$ cat config.mk
export PLATFORM = asap7
export DESIGN_NAME = stream_framer
export DESIGN_NICKNAME = d
export VERILOG_FILES = /design/src/rtl/stream_framer_pkg.sv /design/src/rtl/axis_reg_slice.sv /design/src/rtl/stream_framer.sv
export SDC_FILE = /design/constraint.sdc
export NUM_CORES = 1
export LEC_CHECK = 0
export ABC_AREA = 1
export BUFFER_PORTS_ARGS = -buffer_cell BUFx2_ASAP7_75t_R
export CAP_MARGIN = 20
export CORE_ASPECT_RATIO = 0.7
export CORE_UTILIZATION = 30
export CORNER = TC
export DETAILED_ROUTE_END_ITERATION = 10
export PLACE_DENSITY = 0.51
export SYNTH_ARGS = -nofsm -noshare
export SYNTH_HDL_FRONTEND = slang
export SYNTH_SLANG_ARGS = --single-unit
$ cat constraint.sdc
# times in ps, capacitances in fF
create_clock -name clk -period 448 [get_ports clk]
set_clock_uncertainty 10 [all_clocks]
set_input_delay 89.6 -clock clk [delete_from_list [all_inputs] [get_ports clk]]
set_output_delay 89.6 -clock clk [all_outputs]
set_load 2 [all_outputs]
$ cat src/rtl/stream_framer_pkg.sv
// Shared definitions for the stream framer: state encoding and the rules
// that turn raw per-frame configuration into effective beat counts.
package stream_framer_pkg;

    localparam logic [1:0] ENC_IDLE    = 2'd0;
    localparam logic [1:0] ENC_DATA    = 2'd1;
    localparam logic [1:0] ENC_META    = 2'd2;
    localparam logic [1:0] ENC_TRAILER = 2'd3;

    typedef enum logic [1:0] {
        ST_IDLE    = ENC_IDLE,
        ST_DATA    = ENC_DATA,
        ST_META    = ENC_META,
        ST_TRAILER = ENC_TRAILER
    } state_t;

    // A zero-length payload would leave the frame without a data phase.
    function automatic logic [31:0] eff_data_beats(input logic [31:0] cfg);
        return (cfg == 32'd0) ? 32'd1 : cfg;
    endfunction

    function automatic logic [3:0] eff_meta_beats(input logic [3:0] cfg,
                                                  input logic [3:0] max_meta);
        return (cfg > max_meta) ? max_meta : cfg;
    endfunction

endpackage

$ cat src/rtl/axis_reg_slice.sv
// One-entry registered AXI-Stream stage; accepts a new beat whenever it is
// empty or its current beat is being drained in the same cycle.
module axis_reg_slice #(
    parameter int DW = 128
) (
    input  logic          i_clk,
    input  logic          i_resetn,
    input  logic [DW-1:0] i_s_tdata,
    input  logic          i_s_tlast,
    input  logic          i_s_tvalid,
    output logic          o_s_tready,
    output logic [DW-1:0] o_m_tdata,
    output logic          o_m_tlast,
    output logic          o_m_tvalid,
    input  logic          i_m_tready
);

    logic [DW-1:0] r_data;
    logic          r_last;
    logic          r_valid;

    assign o_s_tready = !r_valid || i_m_tready;
    assign o_m_tdata  = r_data;
    assign o_m_tlast  = r_last;
    assign o_m_tvalid = r_valid;

    always_ff @(posedge i_clk or negedge i_resetn) begin
        if (!i_resetn) begin
            r_valid <= 1'b0;
            r_data  <= '0;
            r_last  <= 1'b0;
        end else if (o_s_tready) begin
            r_valid <= i_s_tvalid;
            if (i_s_tvalid) begin
                r_data <= i_s_tdata;
                r_last <= i_s_tlast;
            end
        end
    end

endmodule

$ cat src/rtl/stream_framer.sv
// Builds frames of payload beats, optional metadata beats and a trailer
// carrying the running frame count, behind a one-entry output register.
module stream_framer
    import stream_framer_pkg::*;
#(
    parameter int DW       = 128,
    parameter int MAX_META = 4,
    parameter int CNT_W    = 64
) (
    input  logic             clk,
    input  logic             resetn,
    input  logic             cfg_enable,
    input  logic [31:0]      cfg_data_beats,
    input  logic [3:0]       cfg_meta_beats,
    input  logic [DW-1:0]    s_data_tdata,
    input  logic             s_data_tvalid,
    output logic             s_data_tready,
    input  logic [DW-1:0]    s_meta_tdata,
    input  logic             s_meta_tvalid,
    output logic             s_meta_tready,
    output logic [DW-1:0]    m_tdata,
    output logic             m_tvalid,
    input  logic             m_tready,
    output logic             m_tlast,
    output logic [DW/8-1:0]  m_tkeep,
    output logic [CNT_W-1:0] frame_count,
    output logic [1:0]       fsm_state
);

    state_t           r_state;
    state_t           w_next;
    logic [31:0]      r_data_beats;
    logic [31:0]      r_data_cnt;
    logic [3:0]       r_meta_beats;
    logic [3:0]       r_meta_cnt;
    logic             r_trl_sent;
    logic [CNT_W-1:0] r_frame_cnt;

    logic             w_slice_rdy;
    logic             w_in_valid;
    logic             w_in_last;
    logic [DW-1:0]    w_in_data;
    logic [DW-1:0]    w_trailer;
    logic             w_data_hs;
    logic             w_meta_hs;
    logic             w_data_done;
    logic             w_meta_done;
    logic             w_trl_push;
    logic             w_trl_acc;

    assign w_data_hs   = s_data_tvalid && s_data_tready;
    assign w_meta_hs   = s_meta_tvalid && s_meta_tready;
    assign w_data_done = w_data_hs && (r_data_cnt == r_data_beats - 32'd1);
    assign w_meta_done = w_meta_hs && (r_meta_cnt == r_meta_beats - 4'd1);
    assign w_trl_push  = (r_state == ST_TRAILER) && !r_trl_sent && w_slice_rdy;
    // Once the trailer is pushed it is the only beat left in the slice.
    assign w_trl_acc   = (r_state == ST_TRAILER) && r_trl_sent && m_tvalid && m_tready;

    assign m_tkeep     = '1;
    assign frame_count = r_frame_cnt;
    assign fsm_state   = r_state;

    always_comb begin
        w_trailer = '0;
        w_trailer[CNT_W-1:0] = r_frame_cnt;
    end

    always_ff @(posedge clk or negedge resetn) begin
        if (!resetn) r_state <= ST_IDLE;
        else         r_state <= w_next;
    end

    always_comb begin
        w_next = r_state;
        case (r_state)
            ST_IDLE:    if (cfg_enable) w_next = ST_DATA;
            ST_DATA:    if (w_data_done) w_next = (r_meta_beats == 4'd0) ? ST_TRAILER : ST_META;
            ST_META:    if (w_meta_done) w_next = ST_TRAILER;
            ST_TRAILER: if (w_trl_acc) w_next = ST_IDLE;
            default:    w_next = ST_IDLE;
        endcase
    end

    always_comb begin
        s_data_tready = 1'b0;
        s_meta_tready = 1'b0;
        w_in_valid    = 1'b0;
        w_in_last     = 1'b0;
        w_in_data     = '0;
        case (r_state)
            ST_DATA: begin
                s_data_tready = w_slice_rdy;
                w_in_valid    = s_data_tvalid;
                w_in_data     = s_data_tdata;
            end
            ST_META: begin
                s_meta_tready = w_slice_rdy;
                w_in_valid    = s_meta_tvalid;
                w_in_data     = s_meta_tdata;
            end
            ST_TRAILER: begin
                w_in_valid = !r_trl_sent;
                w_in_last  = 1'b1;
                w_in_data  = w_trailer;
            end
            default: ;
        endcase
    end

    always_ff @(posedge clk or negedge resetn) begin
        if (!resetn) begin
            r_data_beats <= '0;
            r_data_cnt   <= '0;
            r_meta_beats <= '0;
            r_meta_cnt   <= '0;
            r_trl_sent   <= 1'b0;
            r_frame_cnt  <= '0;
        end else begin
            if (r_state == ST_IDLE && cfg_enable) begin
                r_data_beats <= eff_data_beats(cfg_data_beats);
                r_meta_beats <= eff_meta_beats(cfg_meta_beats, 4'(MAX_META));
                r_data_cnt   <= '0;
                r_meta_cnt   <= '0;
            end
            if (w_data_hs) r_data_cnt <= w_data_done ? 32'd0 : r_data_cnt + 32'd1;
            if (w_meta_hs) r_meta_cnt <= w_meta_done ? 4'd0 : r_meta_cnt + 4'd1;
            if (w_trl_push) r_trl_sent <= 1'b1;
            if (w_trl_acc) begin
                r_trl_sent  <= 1'b0;
                r_frame_cnt <= r_frame_cnt + 1'b1;
            end
        end
    end

    axis_reg_slice #(.DW(DW)) u_out_slice (
        .i_clk      (clk),
        .i_resetn   (resetn),
        .i_s_tdata  (w_in_data),
        .i_s_tlast  (w_in_last),
        .i_s_tvalid (w_in_valid),
        .o_s_tready (w_slice_rdy),
        .o_m_tdata  (m_tdata),
        .o_m_tlast  (m_tlast),
        .o_m_tvalid (m_tvalid),
        .i_m_tready (m_tready)
    );

endmodule
==> results of run 1 <==
==> power groups by stage <==
stage                     registers, uW  logic [uW]  clock network (uW)
after detailed placement           1130        2360                   0
after global placement             1130        2360                   0
after global routing               1130        2540                 599
after floorplan                    1120        1850                   0
final                              1110        2420                 565
after CTS                          1120        2380                 575
==> cells in the mapped netlist (9+ instances only) <==
| cell | count | share of area, % |
|---|---|---|
| AND2x2_ASAP7_75t_R | 31 | 1.1 |
| AND3x1_ASAP7_75t_R | 196 | 6.8 |
| AND4x1_ASAP7_75t_R | 28 | 1.1 |
| AO21x1_ASAP7_75t_R | 232 | 8.1 |
| AO22x1_ASAP7_75t_R | 129 | 6.7 |
| AOI21x1_ASAP7_75t_R | 25 | 1.2 |
| BUFx2_ASAP7_75t_R | 111 | 3.2 |
| DFFASRHQNx1_ASAP7_75t_R | 268 | 40 |
| INVx1_ASAP7_75t_R | 300 | 5.2 |
| NAND2x1_ASAP7_75t_R | 112 | 3.9 |
| NAND3x1_ASAP7_75t_R | 18 | 1.1 |
| NOR2x1_ASAP7_75t_R | 159 | 5.5 |
| NOR3x1_ASAP7_75t_R | 12 | 0.76 |
| OA21x2_ASAP7_75t_R | 12 | 0.49 |
| OAI21x1_ASAP7_75t_R | 20 | 0.93 |
| OAI22x1_ASAP7_75t_R | 31 | 1.8 |
| OR3x1_ASAP7_75t_R | 10 | 0.35 |
| OR4x1_ASAP7_75t_R | 13 | 0.53 |
| OR5x1_ASAP7_75t_R | 9 | 0.42 |
| XNOR2x2_ASAP7_75t_R | 21 | 1.3 |
| XOR2x2_ASAP7_75t_R | 100 | 6.4 |
==> repair_timing <==
item | CTS | global route
hold buffers | 1 | 0
setup endpoints to repair | 4 | 28
resized for setup | 5 | 4
endpoints found under the hold margin | 20 | 0
pin swaps | 0 | 6
setup buffers | 0 | 22
==> worst max-delay path: cells and delay by family (launching register included) <==
kind                      cells  cell delay (ps)
AOI/OAI and AO/OA             1               15
xor gates and xnor gates      1               33
buffers and inverters         1               34
DFF                           1               73
and+or+nand+nor               9              234
==> per-layer routing <==
layer / part of all wire [%] / GRT usage [%] / vias up
M1: - / - / 7486
M2: 41 / 23.6 / 11500
M3: 42 / 16.9 / 1403
M4: 12 / 4.46 / 388
M5: 5.6 / 3.09 / 2
M6: 0.025 / 0.0321 / 0
M7: 0 / 0 / -
==> metrics by stage <==
step	hold WS (ps)	setup TNS, ps	total power, uW	cells	util [%]
floorplan	51.2	0	2970	2166	-
global placement	53.9	0	3490	2831	36.6
detailed placement	54.3	0	3500	2831	36.6
CTS	1.99	0	4070	2862	37.5
global route	2.33	-3.85	4270	2884	37.8
finish	10.0	0	4090	2884	37.8
==> final cells by class <==
cell class                      instances  area [um^2]
Tap cell                              223         6.50
Inverter                              302         13.3
Timing Repair Buffer                  583         45.1
Tie cell                              284         12.4
Clock buffer                           22         5.92
Clock inverter                          8         1.27
Fill cell                            4253          517
Sequential cell                       268          102
Multi-Input combinational cell       1194          128
==> flip-flops by register name, indices dropped and copies added (netlist names) <==
signal                  flops
r_data_beats               32
u_out_slice.o_m_tvalid      1
frame_count                64
r_trl_sent                  1
u_out_slice.o_m_tlast       1
r_data_cnt                 32
fsm_state                   2
u_out_slice.o_m_tdata     128
r_meta_cnt                  4
r_meta_beats                3
==> cell families after synthesis <==
logic type / Yosys count
and+or+nand+nor: 614
AOI/OAI and AO/OA: 457
buffers and inverters: 420
xor gates and xnor gates: 123
other: 1
DFF: 268
==> worst paths after layout <==
check | cells past startpoint | end
worst max-delay path | 12 | r_data_cnt[29]
worst min-delay path | 2 | r_data_beats[19]
worst max register to register | 12 | r_data_cnt[29]
worst min register to register | 1 | r_data_cnt[17]
max in group asynchronous | 3 | u_out_slice.o_m_tdata[72]
min in group asynchronous | 2 | u_out_slice.o_m_tdata[31]
==> flow_summary_export.csv, run 1 <==
group,metric,value,unit
placement,port-buffer-count,495,
yosys,ys_warn_count,1,
critical_path,reg2reg_setup_slack,14,ps
sta,report.final.hold_viol_count,0,
sta,final-max-slew-violation-count,0,
yosys,synthAdderAreaFrac,0,%
detailed_routing,m2Wirelength,3.28,mm
placement,pre_cts_ws,5.63,ps
yosys,simple_gate_portion_of_the_synthesized_area,23.2,%
yosys,seq_area_frac_synth,40.4,%
critical_path,timing.critical_path.required,501,ps
detailed_routing,drt_first_pass_iters,4,
global_route,grt_pass1_wl,11.6,mm
placement,globalplace.congestion,0.591,
yosys,yosys_most_used_dff,"DFFASRHQNx1_ASAP7_75t_R",
floorplanning,num_rows,89,
cts,cts_inserted_buffers,17,
critical_path,setup.worst_path.class,"reg2reg",
yosys,post_synth.cell_area_avg,0.134,um^2
detailed_routing,route.m4.wl,967,um
critical_path,worstPathArrival,487,ps
global_route,grt_use_total,9.70,%
yosys,synth_comb_area_leader,"simple AND/OR/NAND/NOR gates",
placement,dpl.hpwl,6.32,mm
sta,setup_violations,0,
cts,clk_latency,92,ps
critical_path,reg2reg_from,"r_data_beats[12]",
placement,dpl-instance-area,304,um^2
layout,leading_cell_type_in_the_layout_fill_and_taps_excluded,"BUFx2_ASAP7_75t_R",
sta,worst_slew_margin_rel,4.91,%
pwr,power.clock.fraction,13.8,%
detailed_routing,remaining_drc_errors,0,
yosys,synth_area,252,um^2
pwr,switching_power_share_of_the_total,43.2,%
floorplanning,floorplan.io_pins,512,
global_route,number_of_global_route_vias_before_repair,18900,
sta,fin_crit_sh,96.9,%
layout,mostFrequentLayoutCells,"BUFx2_ASAP7_75t_R (495), INVx1_ASAP7_75t_R (297), TIEHIx1_ASAP7_75t_R (284), DFFASRHQNx1_ASAP7_75t_R (268), AO21x1_ASAP7_75t_R (231)",
floorplanning,fp.dieArea,961,um^2
sta,fmax,2.30,GHz
cts,cts.reportedPaths.clkPinSlew,18,ps
pwr,p_comb_share,59.0,%
status,run_status,"finished, final reports clean",
detailed_routing,wl,8.04,mm
critical_path,cp_slowest_stage_delay,73,ps
pwr,power_density,13000,nW/um^2
layout,finished_layout_cell_area,314,um^2
critical_path,crit_path_start,"r_data_beats[12]",
detailed_routing,route.antenna.remaining_nets,0,
critical_path,setup.worst_path.start_class,"register",
cts,clock_path_buffers,3,
critical_path,crit_slowest_cell,"DFFASRHQNx1_ASAP7_75t_R",
sta,max_slew.worst_pin.slew,304,ps
cts,htree_levels,1,
layout,drive_above_1_share,30.3,%
hold_path,hold_path.startpoint,"cfg_data_beats[19]",
detailed_routing,vias,20800,
detailed_routing,post_drt_wl_per_cell,2.79,um
global_route,gr-total-overflow,0,
detailed_routing,m3_length,3.34,mm
sta,grt_setup_unrepaired,"true",
layout,antenna-diode-count,0,
yosys,synth_seq_cells,268,
critical_path,path_cells,"NAND2x1, NOR2x1, NAND2x1, NOR2x1, NAND3x1, XOR2x2, NAND3x1, NOR2x2, NAND3x2, NAND2x2, BUFx6f, OAI22x1",
cts,root_buffer,"BUFx8_ASAP7_75t_R",
sta,final.setup.worst_slack,14.1,ps
cts,tritoncts,"built",
detailed_routing,vias_per_cell,7.20,
yosys,synth_compound_gate_area_share,19.6,%
pwr,ir_drop,0.00594,V
yosys,synth-xor-area-share,7.85,%
pwr,seq_power_share,27.2,%
yosys,syn-instance-count,1883,
yosys,synthDistinctLibCells,38,
critical_path,endpoint_kind,"register",
floorplanning,die_width,36.6,um
hold_path,hp-class,"in2reg",
pwr,internal_power,2330,uW
layout,num-nets-final,2948,
pwr,net_switching_power,1770,uW
detailed_routing,drt_iter0_markers,462,
sta,post-route-min-period,434,ps
yosys,synthArstFlopShare,100,%
critical_path,cp_max_fo,10,
floorplanning,floorplan.die.height,26.2,um
cts,numClockSinks,268,
job,cap_violations,0,
floorplanning,core-area,830,um^2
global_route,grt_max_degree,133,
pwr,static-leakage-power,0.223,uW
floorplanning,initial_utilization,30.3,%
layout,synthToLayoutAreaGrowth,24.7,%
Note: power is estimated with default switching activity, not from simulation.
==> run 2: changes to the inputs <==
--- a/config.mk
+++ b/config.mk
@@ -9,10 +9,11 @@
 export BUFFER_PORTS_ARGS = -buffer_cell BUFx2_ASAP7_75t_R
 export CAP_MARGIN = 20
 export CORE_ASPECT_RATIO = 0.7
-export CORE_UTILIZATION = 30
+export CORE_MARGIN = 1
+export CORE_UTILIZATION = 40
 export CORNER = TC
 export DETAILED_ROUTE_END_ITERATION = 10
-export PLACE_DENSITY = 0.51
+export PLACE_DENSITY = 0.63
 export SYNTH_ARGS = -nofsm -noshare
 export SYNTH_HDL_FRONTEND = slang
 export SYNTH_SLANG_ARGS = --single-unit
==> run 2 against run 1 <==
Global-route usage is 1.9 points higher. Die area is 23% lower. Worst setup slack got worse by 2.1 ps. Critical path depth rose by 2. Final cell count down 2.1%. Register-to-register slack worse by 2 ps. Clock power is 3% lower. Sequential share of layout area is 0.40 points higher. Clock-buffer cell count is 2 lower. Critical path type unchanged. Critical endpoint is now r_data_cnt[17]. Largest power group unchanged. Highest routed layer is now M5.
==> flow_summary_export.csv, run 2 (synthesis results as in run 1) <==
group,metric,value,unit
status,run_status,"finished, final reports clean",
floorplanning,floorplan.io_pins,512,
floorplanning,fp.dieArea,735,um^2
sta,fin_crit_sh,97.3,%
critical_path,path_cells,"NAND2x1, NOR2x1, NAND2x1, NOR2x2, XOR2x2, NOR2x1, NAND2x1, NOR2x1, NAND2x1, NOR2x2, NAND3x2, NAND2x2, BUFx10, OAI22x1",
cts,cts_inserted_buffers,17,
placement,port-buffer-count,495,
global_route,grt_max_degree,131,
layout,synthToLayoutAreaGrowth,23.2,%
pwr,seq_power_share,27.9,%
floorplanning,num_rows,77,
layout,drive_above_1_share,29.5,%
critical_path,timing.critical_path.mode_cell,"NAND2x1_ASAP7_75t_R",
detailed_routing,drt_iter0_markers,559,
layout,leading_cell_type_in_the_layout_fill_and_taps_excluded,"BUFx2_ASAP7_75t_R",
sta,post-route-min-period,436,ps
layout,area.sequential,102,um^2
global_route,grt_use_total,11.6,%
placement,dpl.hpwl,5.75,mm
layout,antenna-diode-count,0,
layout,fillcell_total,3364,
detailed_routing,route.m4.wl,943,um
sta,worst_hold_slack,8.73,ps
critical_path,critPathTopFamily,"simple AND/OR/NAND/NOR gates",
global_route,number_of_global_route_vias_before_repair,18300,
detailed_routing,remaining_drc_errors,0,
layout,multi_input_area,128,um^2
critical_path,setup.worst_path.start_class,"register",
layout,number_of_flip_flops_under_the_largest_register_name,128,
floorplanning,floorplan.die.height,23.0,um
floorplanning,core-area,622,um^2
job,cap_violations,0,
layout,num-nets-final,2918,
sta,max_slew.worst_pin.slew,247,ps
sta,report.final.hold_viol_count,0,
global_route,grt_pass1_wl,10.8,mm
detailed_routing,vias_per_cell,7.29,
sta,setup-tns-final,0,ps
critical_path,timing.critical_path.required,498,ps
pwr,power_density,12900,nW/um^2
critical_path,cp_num_buf_inv,1,
placement,globalplace.congestion,0.603,
critical_path,crit_slowest_cell,"DFFASRHQNx1_ASAP7_75t_R",
pwr,ir_drop,0.00470,V
pwr,internal_power,2270,uW
critical_path,cp_slowest_stage_delay,73,ps
critical_path,reg2reg_setup_slack,12,ps
critical_path,worstPathArrival,487,ps
cts,numClockSinks,268,
sta,fmax,2.29,GHz
pwr,switching_power_share_of_the_total,43.6,%
sta,setup_violations,0,
sta,final-max-slew-violation-count,0,
pwr,net_switching_power,1750,uW
detailed_routing,wl,7.43,mm
layout,mostFrequentLayoutCells,"BUFx2_ASAP7_75t_R (495), INVx1_ASAP7_75t_R (296), TIEHIx1_ASAP7_75t_R (284), DFFASRHQNx1_ASAP7_75t_R (268), AO21x1_ASAP7_75t_R (231)",
hold_path,hp-class,"in2async",
pwr,p_comb_share,58.5,%
detailed_routing,m2Wirelength,2.91,mm
sta,grt_setup_unrepaired,"true",
floorplanning,die_width,32.0,um
floorplanning,initial_utilization,40.5,%
cts,tritoncts,"built",
sta,worst_slew_margin_rel,22.7,%
detailed_routing,vias,20600,
pwr,totalPowerFinal,4020,uW
cts,clk_latency,91,ps
pwr,power.clock.fraction,13.6,%
cts,root_buffer,"BUFx8_ASAP7_75t_R",
pwr,static-leakage-power,0.219,uW
detailed_routing,drt_first_pass_iters,4,
detailed_routing,route.antenna.remaining_nets,0,
detailed_routing,m3_length,3.25,mm
detailed_routing,post_drt_wl_per_cell,2.63,um
critical_path,setup.worst_path.class,"reg2reg",
cts,cts.reportedPaths.clkPinSlew,16,ps
critical_path,endpoint_kind,"register",
critical_path,cp_max_fo,21,
global_route,gr-total-overflow,0,
cts,htree_levels,1,
cts,clock_path_buffers,3,
[run 2: layout make-up]
cell class / count / area share (%)
sequential: 268 / 32.8
timing repair buffer: 553 / 13.7
clock inverter: 10 / 0.456
multi-input combinational: 1194 / 41.2
tap: 193 / 1.81
tie: 284 / 4.01
inverter: 302 / 4.30
clock buffer: 20 / 1.79
[run 2: per-layer routing]
| layer | vias to the layer above | part of all wire [%] | track usage [%] |
|---|---|---|---|
| M7 | - | 0 | 0 |
| M6 | 0 | 0 | 0 |
| M5 | 0 | 4.4 | 2.60 |
| M4 | 349 | 13 | 4.74 |
| M3 | 1522 | 44 | 21.3 |
| M2 | 11300 | 39 | 28.8 |
| M1 | 7424 | - | - |
[run 2: repair_timing]
action,4_1_cts,5_1_grt
setup buffers,0,13
pin swaps,0,8
endpoints found under the hold margin,32,0
hold buffers,1,0
resized for setup,3,4
cloned,0,0
setup endpoints to repair,2,29
[run 2: power groups by stage]
stage               clock [uW]  combinational, uW  sequential [uW]
finish                     546               2350             1120
global route               575               2460             1140
CTS                        553               2320             1120
detailed placement           0               2310             1140
global placement             0               2300             1130
floorplan                    0               1850             1120
[run 2: path summary, 6_finish.rpt]
check / cells past startpoint / start / to
setup / recovery: 14 / r_data_beats[9] / r_data_cnt[17]
setup reg to reg: 14 / r_data_beats[9] / r_data_cnt[17]
min in group clk: 2 / cfg_data_beats[16] / r_data_beats[16]
hold reg to reg: 1 / r_data_cnt[8] / r_data_cnt[8]
hold / removal: 2 / resetn / u_out_slice.o_m_tdata[29]
max in group asynchronous: 3 / resetn / u_out_slice.o_m_tdata[108]
[run 2: stage by stage]
stage	setup WS, ps	utilization, %	instances	area (um^2)
after floorplan	17.1	-	2166	264
after global placement	20.7	48.4	2779	301
after detailed placement	13.2	48.4	2779	301
after CTS	5.35	49.6	2810	308
after global routing	0.0759	49.9	2824	310
final	12.0	49.9	2824	310
==> run 3: changes to the inputs <==
--- a/config.mk
+++ b/config.mk
@@ -5,7 +5,6 @@
 export SDC_FILE = /design/constraint.sdc
 export NUM_CORES = 1
 export LEC_CHECK = 0
-export ABC_AREA = 1
 export BUFFER_PORTS_ARGS = -buffer_cell BUFx2_ASAP7_75t_R
 export CAP_MARGIN = 20
 export CORE_ASPECT_RATIO = 0.7
@@ -13,7 +12,8 @@
 export CORE_UTILIZATION = 40
 export CORNER = TC
 export DETAILED_ROUTE_END_ITERATION = 10
-export PLACE_DENSITY = 0.63
+export PLACE_DENSITY = 0.64
 export SYNTH_ARGS = -nofsm -noshare
 export SYNTH_HDL_FRONTEND = slang
 export SYNTH_SLANG_ARGS = --single-unit
+export TNS_END_PERCENT = 20
==> constraint.sdc (replaced) <==
# times in ps, capacitances in fF
create_clock -name clk -period 540 [get_ports clk]
set_clock_uncertainty 10 [all_clocks]
set_input_delay 108 -clock clk [delete_from_list [all_inputs] [get_ports clk]]
set_output_delay 108 -clock clk [all_outputs]
set_load 2 [all_outputs]
==> run 3 against run 2 <==
Die area down 9.2%. Clock power down 19%. Via count down 6.7%. First-iteration DRC count up 15%.
==> flow_summary_export.csv, run 3 <==
group,metric,value,unit
global_route,grt.busiest_layer,"M2",
pwr,ir_drop,0.00208,V
cts,clock_path_buffers,3,
global_route,grt_max_degree,129,
cts,cts_inserted_buffers,16,
sta,grt_setup_unrepaired,"false",
layout,antenna-diode-count,0,
placement,dpl.hpwl,5.01,mm
sta,worst_hold_slack,15.4,ps
sta,fmax,1.88,GHz
detailed_routing,drt_first_pass_iters,4,
cts,postCtsHoldBufs,0,
critical_path,cp_max_fo,29,
yosys,synthArstFlopShare,100,%
detailed_routing,remaining_drc_errors,0,
sta,worst_slew_margin_rel,15.8,%
layout,num-nets-final,2607,
pwr,power_density,4840,nW/um^2
sta,fin_crit_sh,98.3,%
pwr,power.clock.fraction,32.3,%
detailed_routing,m2Wirelength,2.57,mm
global_route,grt_use_total,11.3,%
cts,post-cts-setup-buffers,0,
floorplanning,fp.dieArea,668,um^2
global_route,gr-total-overflow,0,
detailed_routing,route.m4.wl,888,um
yosys,synth.top_cell.area_share,44.8,%
layout,drive_above_1_share,40.0,%
pwr,p_comb_share,25.4,%
floorplanning,num_rows,73,
detailed_routing,drt_iter0_markers,642,
yosys,seq_area_frac_synth,44.8,%
sta,setup_violations,0,
critical_path,setup.worst_path.start_class,"register",
yosys,largest_cells_by_area_after_synthesis,"DFFASRHQNx1_ASAP7_75t_R (45%), AO221x1_ASAP7_75t_R (8.5%), OA21x2_ASAP7_75t_R (6.4%)",
pwr,net_switching_power,418,uW
layout,fillcell_total,2990,
critical_path,setup.worst_path.class,"reg2reg",
global_route,grt_pass1_wl,9.66,mm
cts,numClockSinks,268,
global_route,grt_util_m4,3.89,%
cts,clk_latency,87,ps
critical_path,worstPathArrival,596,ps
critical_path,cp_slowest_stage_delay,77,ps
placement,port-buffer-count,495,
pwr,switching_power_share_of_the_total,30.6,%
hold_path,hp-class,"in2async",
yosys,synth_seq_cells,268,
yosys,yosys-top-cells-count,"DFFASRHQNx1_ASAP7_75t_R (268), INVx1_ASAP7_75t_R (255), OA21x2_ASAP7_75t_R (143)",
yosys,yosysMostFrequentCell,"DFFASRHQNx1_ASAP7_75t_R",
yosys,yosys_most_used_dff,"DFFASRHQNx1_ASAP7_75t_R",
detailed_routing,wl,6.56,mm
sta,max_slew.worst_pin.slew,269,ps
cts,root_buffer,"BUFx8_ASAP7_75t_R",
layout,mostFrequentLayoutCells,"BUFx2_ASAP7_75t_R (499), TIEHIx1_ASAP7_75t_R (284), DFFASRHQNx1_ASAP7_75t_R (268), INVx1_ASAP7_75t_R (253), OA21x2_ASAP7_75t_R (143)",
detailed_routing,vias_per_cell,7.67,
detailed_routing,m3_length,2.81,mm
sta,final-max-slew-violation-count,0,
yosys,synth_area,227,um^2
critical_path,crit_slowest_cell,"AND4x1_ASAP7_75t_R",
critical_path,crit-reg2reg-capture,"r_data_cnt[6]",
yosys,syn-instance-count,1593,
detailed_routing,route.antenna.remaining_nets,0,
layout,synthToLayoutAreaGrowth,24.4,%
critical_path,endpoint_kind,"register",
yosys,synthDistinctLibCells,37,
sta,report.final.hold_viol_count,0,
sta,post-route-min-period,531,ps
status,run_status,"finished, final reports clean",
layout,leading_cell_type_in_the_layout_fill_and_taps_excluded,"BUFx2_ASAP7_75t_R",
critical_path,timing.critical_path.required,605,ps
yosys,post_synth.cell_area_avg,0.142,um^2
global_route,gr_m3_demand_resource,20.4,%
critical_path,r2r_cells,9,
critical_path,reg2reg_from,"r_data_beats[3]",
floorplanning,die_width,30.5,um
pwr,internal_power,948,uW
floorplanning,core-area,560,um^2
layout,number_of_flip_flops_under_the_largest_register_name,128,
floorplanning,floorplan.die.height,21.9,um
yosys,post-synth-top-area-cell,"DFFASRHQNx1_ASAP7_75t_R",
cts,cts.reportedPaths.clkPinSlew,17,ps
pwr,static-leakage-power,0.199,uW
floorplanning,floorplan.io_pins,512,
placement,globalplace.congestion,0.615,
job,cap_violations,0,
cts,htree_levels,1,
cts,tritoncts,"built",
critical_path,reg2reg_setup_slack,9,ps
critical_path,path_cells,"AND4x1, AND4x1, AND3x1, OAI22x1, OR5x1, OR5x1, BUFx6f, OA211x2, AO21x1",
global_route,global_route.usage.m2,28.9,%
cts,cts_resized,0,
detailed_routing,vias,19200,
global_route,number_of_global_route_vias_before_repair,16800,
yosys,ys_warn_count,1,
pwr,seq_power_share,42.3,%
floorplanning,initial_utilization,40.5,%
sta,setup-tns-final,0,ps
detailed_routing,post_drt_wl_per_cell,2.62,um
[run 3: worst max-delay path: cells and delay by family, from the launching register on]
kind | cells | cell delay [ps]
AND/OR/NAND/NOR | 5 | 304
AO/OA/AOI/OAI | 3 | 85
flip-flops | 1 | 69
buffers and inverters | 1 | 36
[run 3: how the worst max path moves through the flow]
stage,startpoint,endpoint,slack [ps],depth (start not counted)
after floorplan,m_tready,frame_count[61],71,9
after global placement,r_data_beats[3],r_data_cnt[6],35,9
after detailed placement,r_data_beats[3],r_data_cnt[6],31,9
after CTS,fsm_state[0],fsm_state[0],20,4
after global routing,r_data_beats[3],r_data_cnt[6],5,9
final,r_data_beats[3],r_data_cnt[6],9,9
[run 3: power groups by stage]
stage	sequential [uW]	combinational, uW	clock [uW]
after floorplan	582	221	0
after global placement	587	345	0
after detailed placement	588	346	0
after CTS	577	348	447
after global routing	580	364	465
final	577	347	441
[run 3: cells by family (layout without fill, tap and decap cells)]
logic type	count (synthesis)	count (layout)	share of synthesized area [%]
other	1	284	0.0193
DFF	268	268	44.8
xor gates and xnor gates	103	103	7.30
AOI/OAI and AO/OA	452	452	22.7
buffers and inverters	369	812	8.69
and+or+nand+nor	400	400	16.5
[run 3: cell type report]
| class | count | area [um^2] | area share [%] |
|---|---|---|---|
| tie cells | 284 | 12.4 | 4.40 |
| flip-flops and latches | 268 | 102 | 36.0 |
| clock buffers | 26 | 6.14 | 2.18 |
| clock inverters | 2 | 0.160 | 0.0568 |
| well taps | 183 | 5.34 | 1.89 |
| multi-input cells | 955 | 106 | 37.4 |
| inverters | 255 | 11.2 | 3.96 |
| repair buffers | 529 | 39.9 | 14.1 |
[run 3: routing by layer]
layer	vias up	share of wire [%]
M1	6705	-
M2	10500	39
M3	1646	43
M4	326	14
M5	2	4.6
M6	0	0
M7	-	0
[run 3: per-stage QoR]
stage | utilization (%) | instance area, um^2 | worst slack (ps) | instances | power, uW
floorplan | - | 239 | 70.6 | 1876 | 803
global placement | 49.2 | 275 | 35.0 | 2473 | 932
detailed placement | 49.2 | 275 | 30.7 | 2473 | 934
CTS | 50.3 | 282 | 20.2 | 2501 | 1370
global route | 50.4 | 282 | 4.67 | 2502 | 1410
finish | 50.4 | 282 | 9.10 | 2502 | 1370
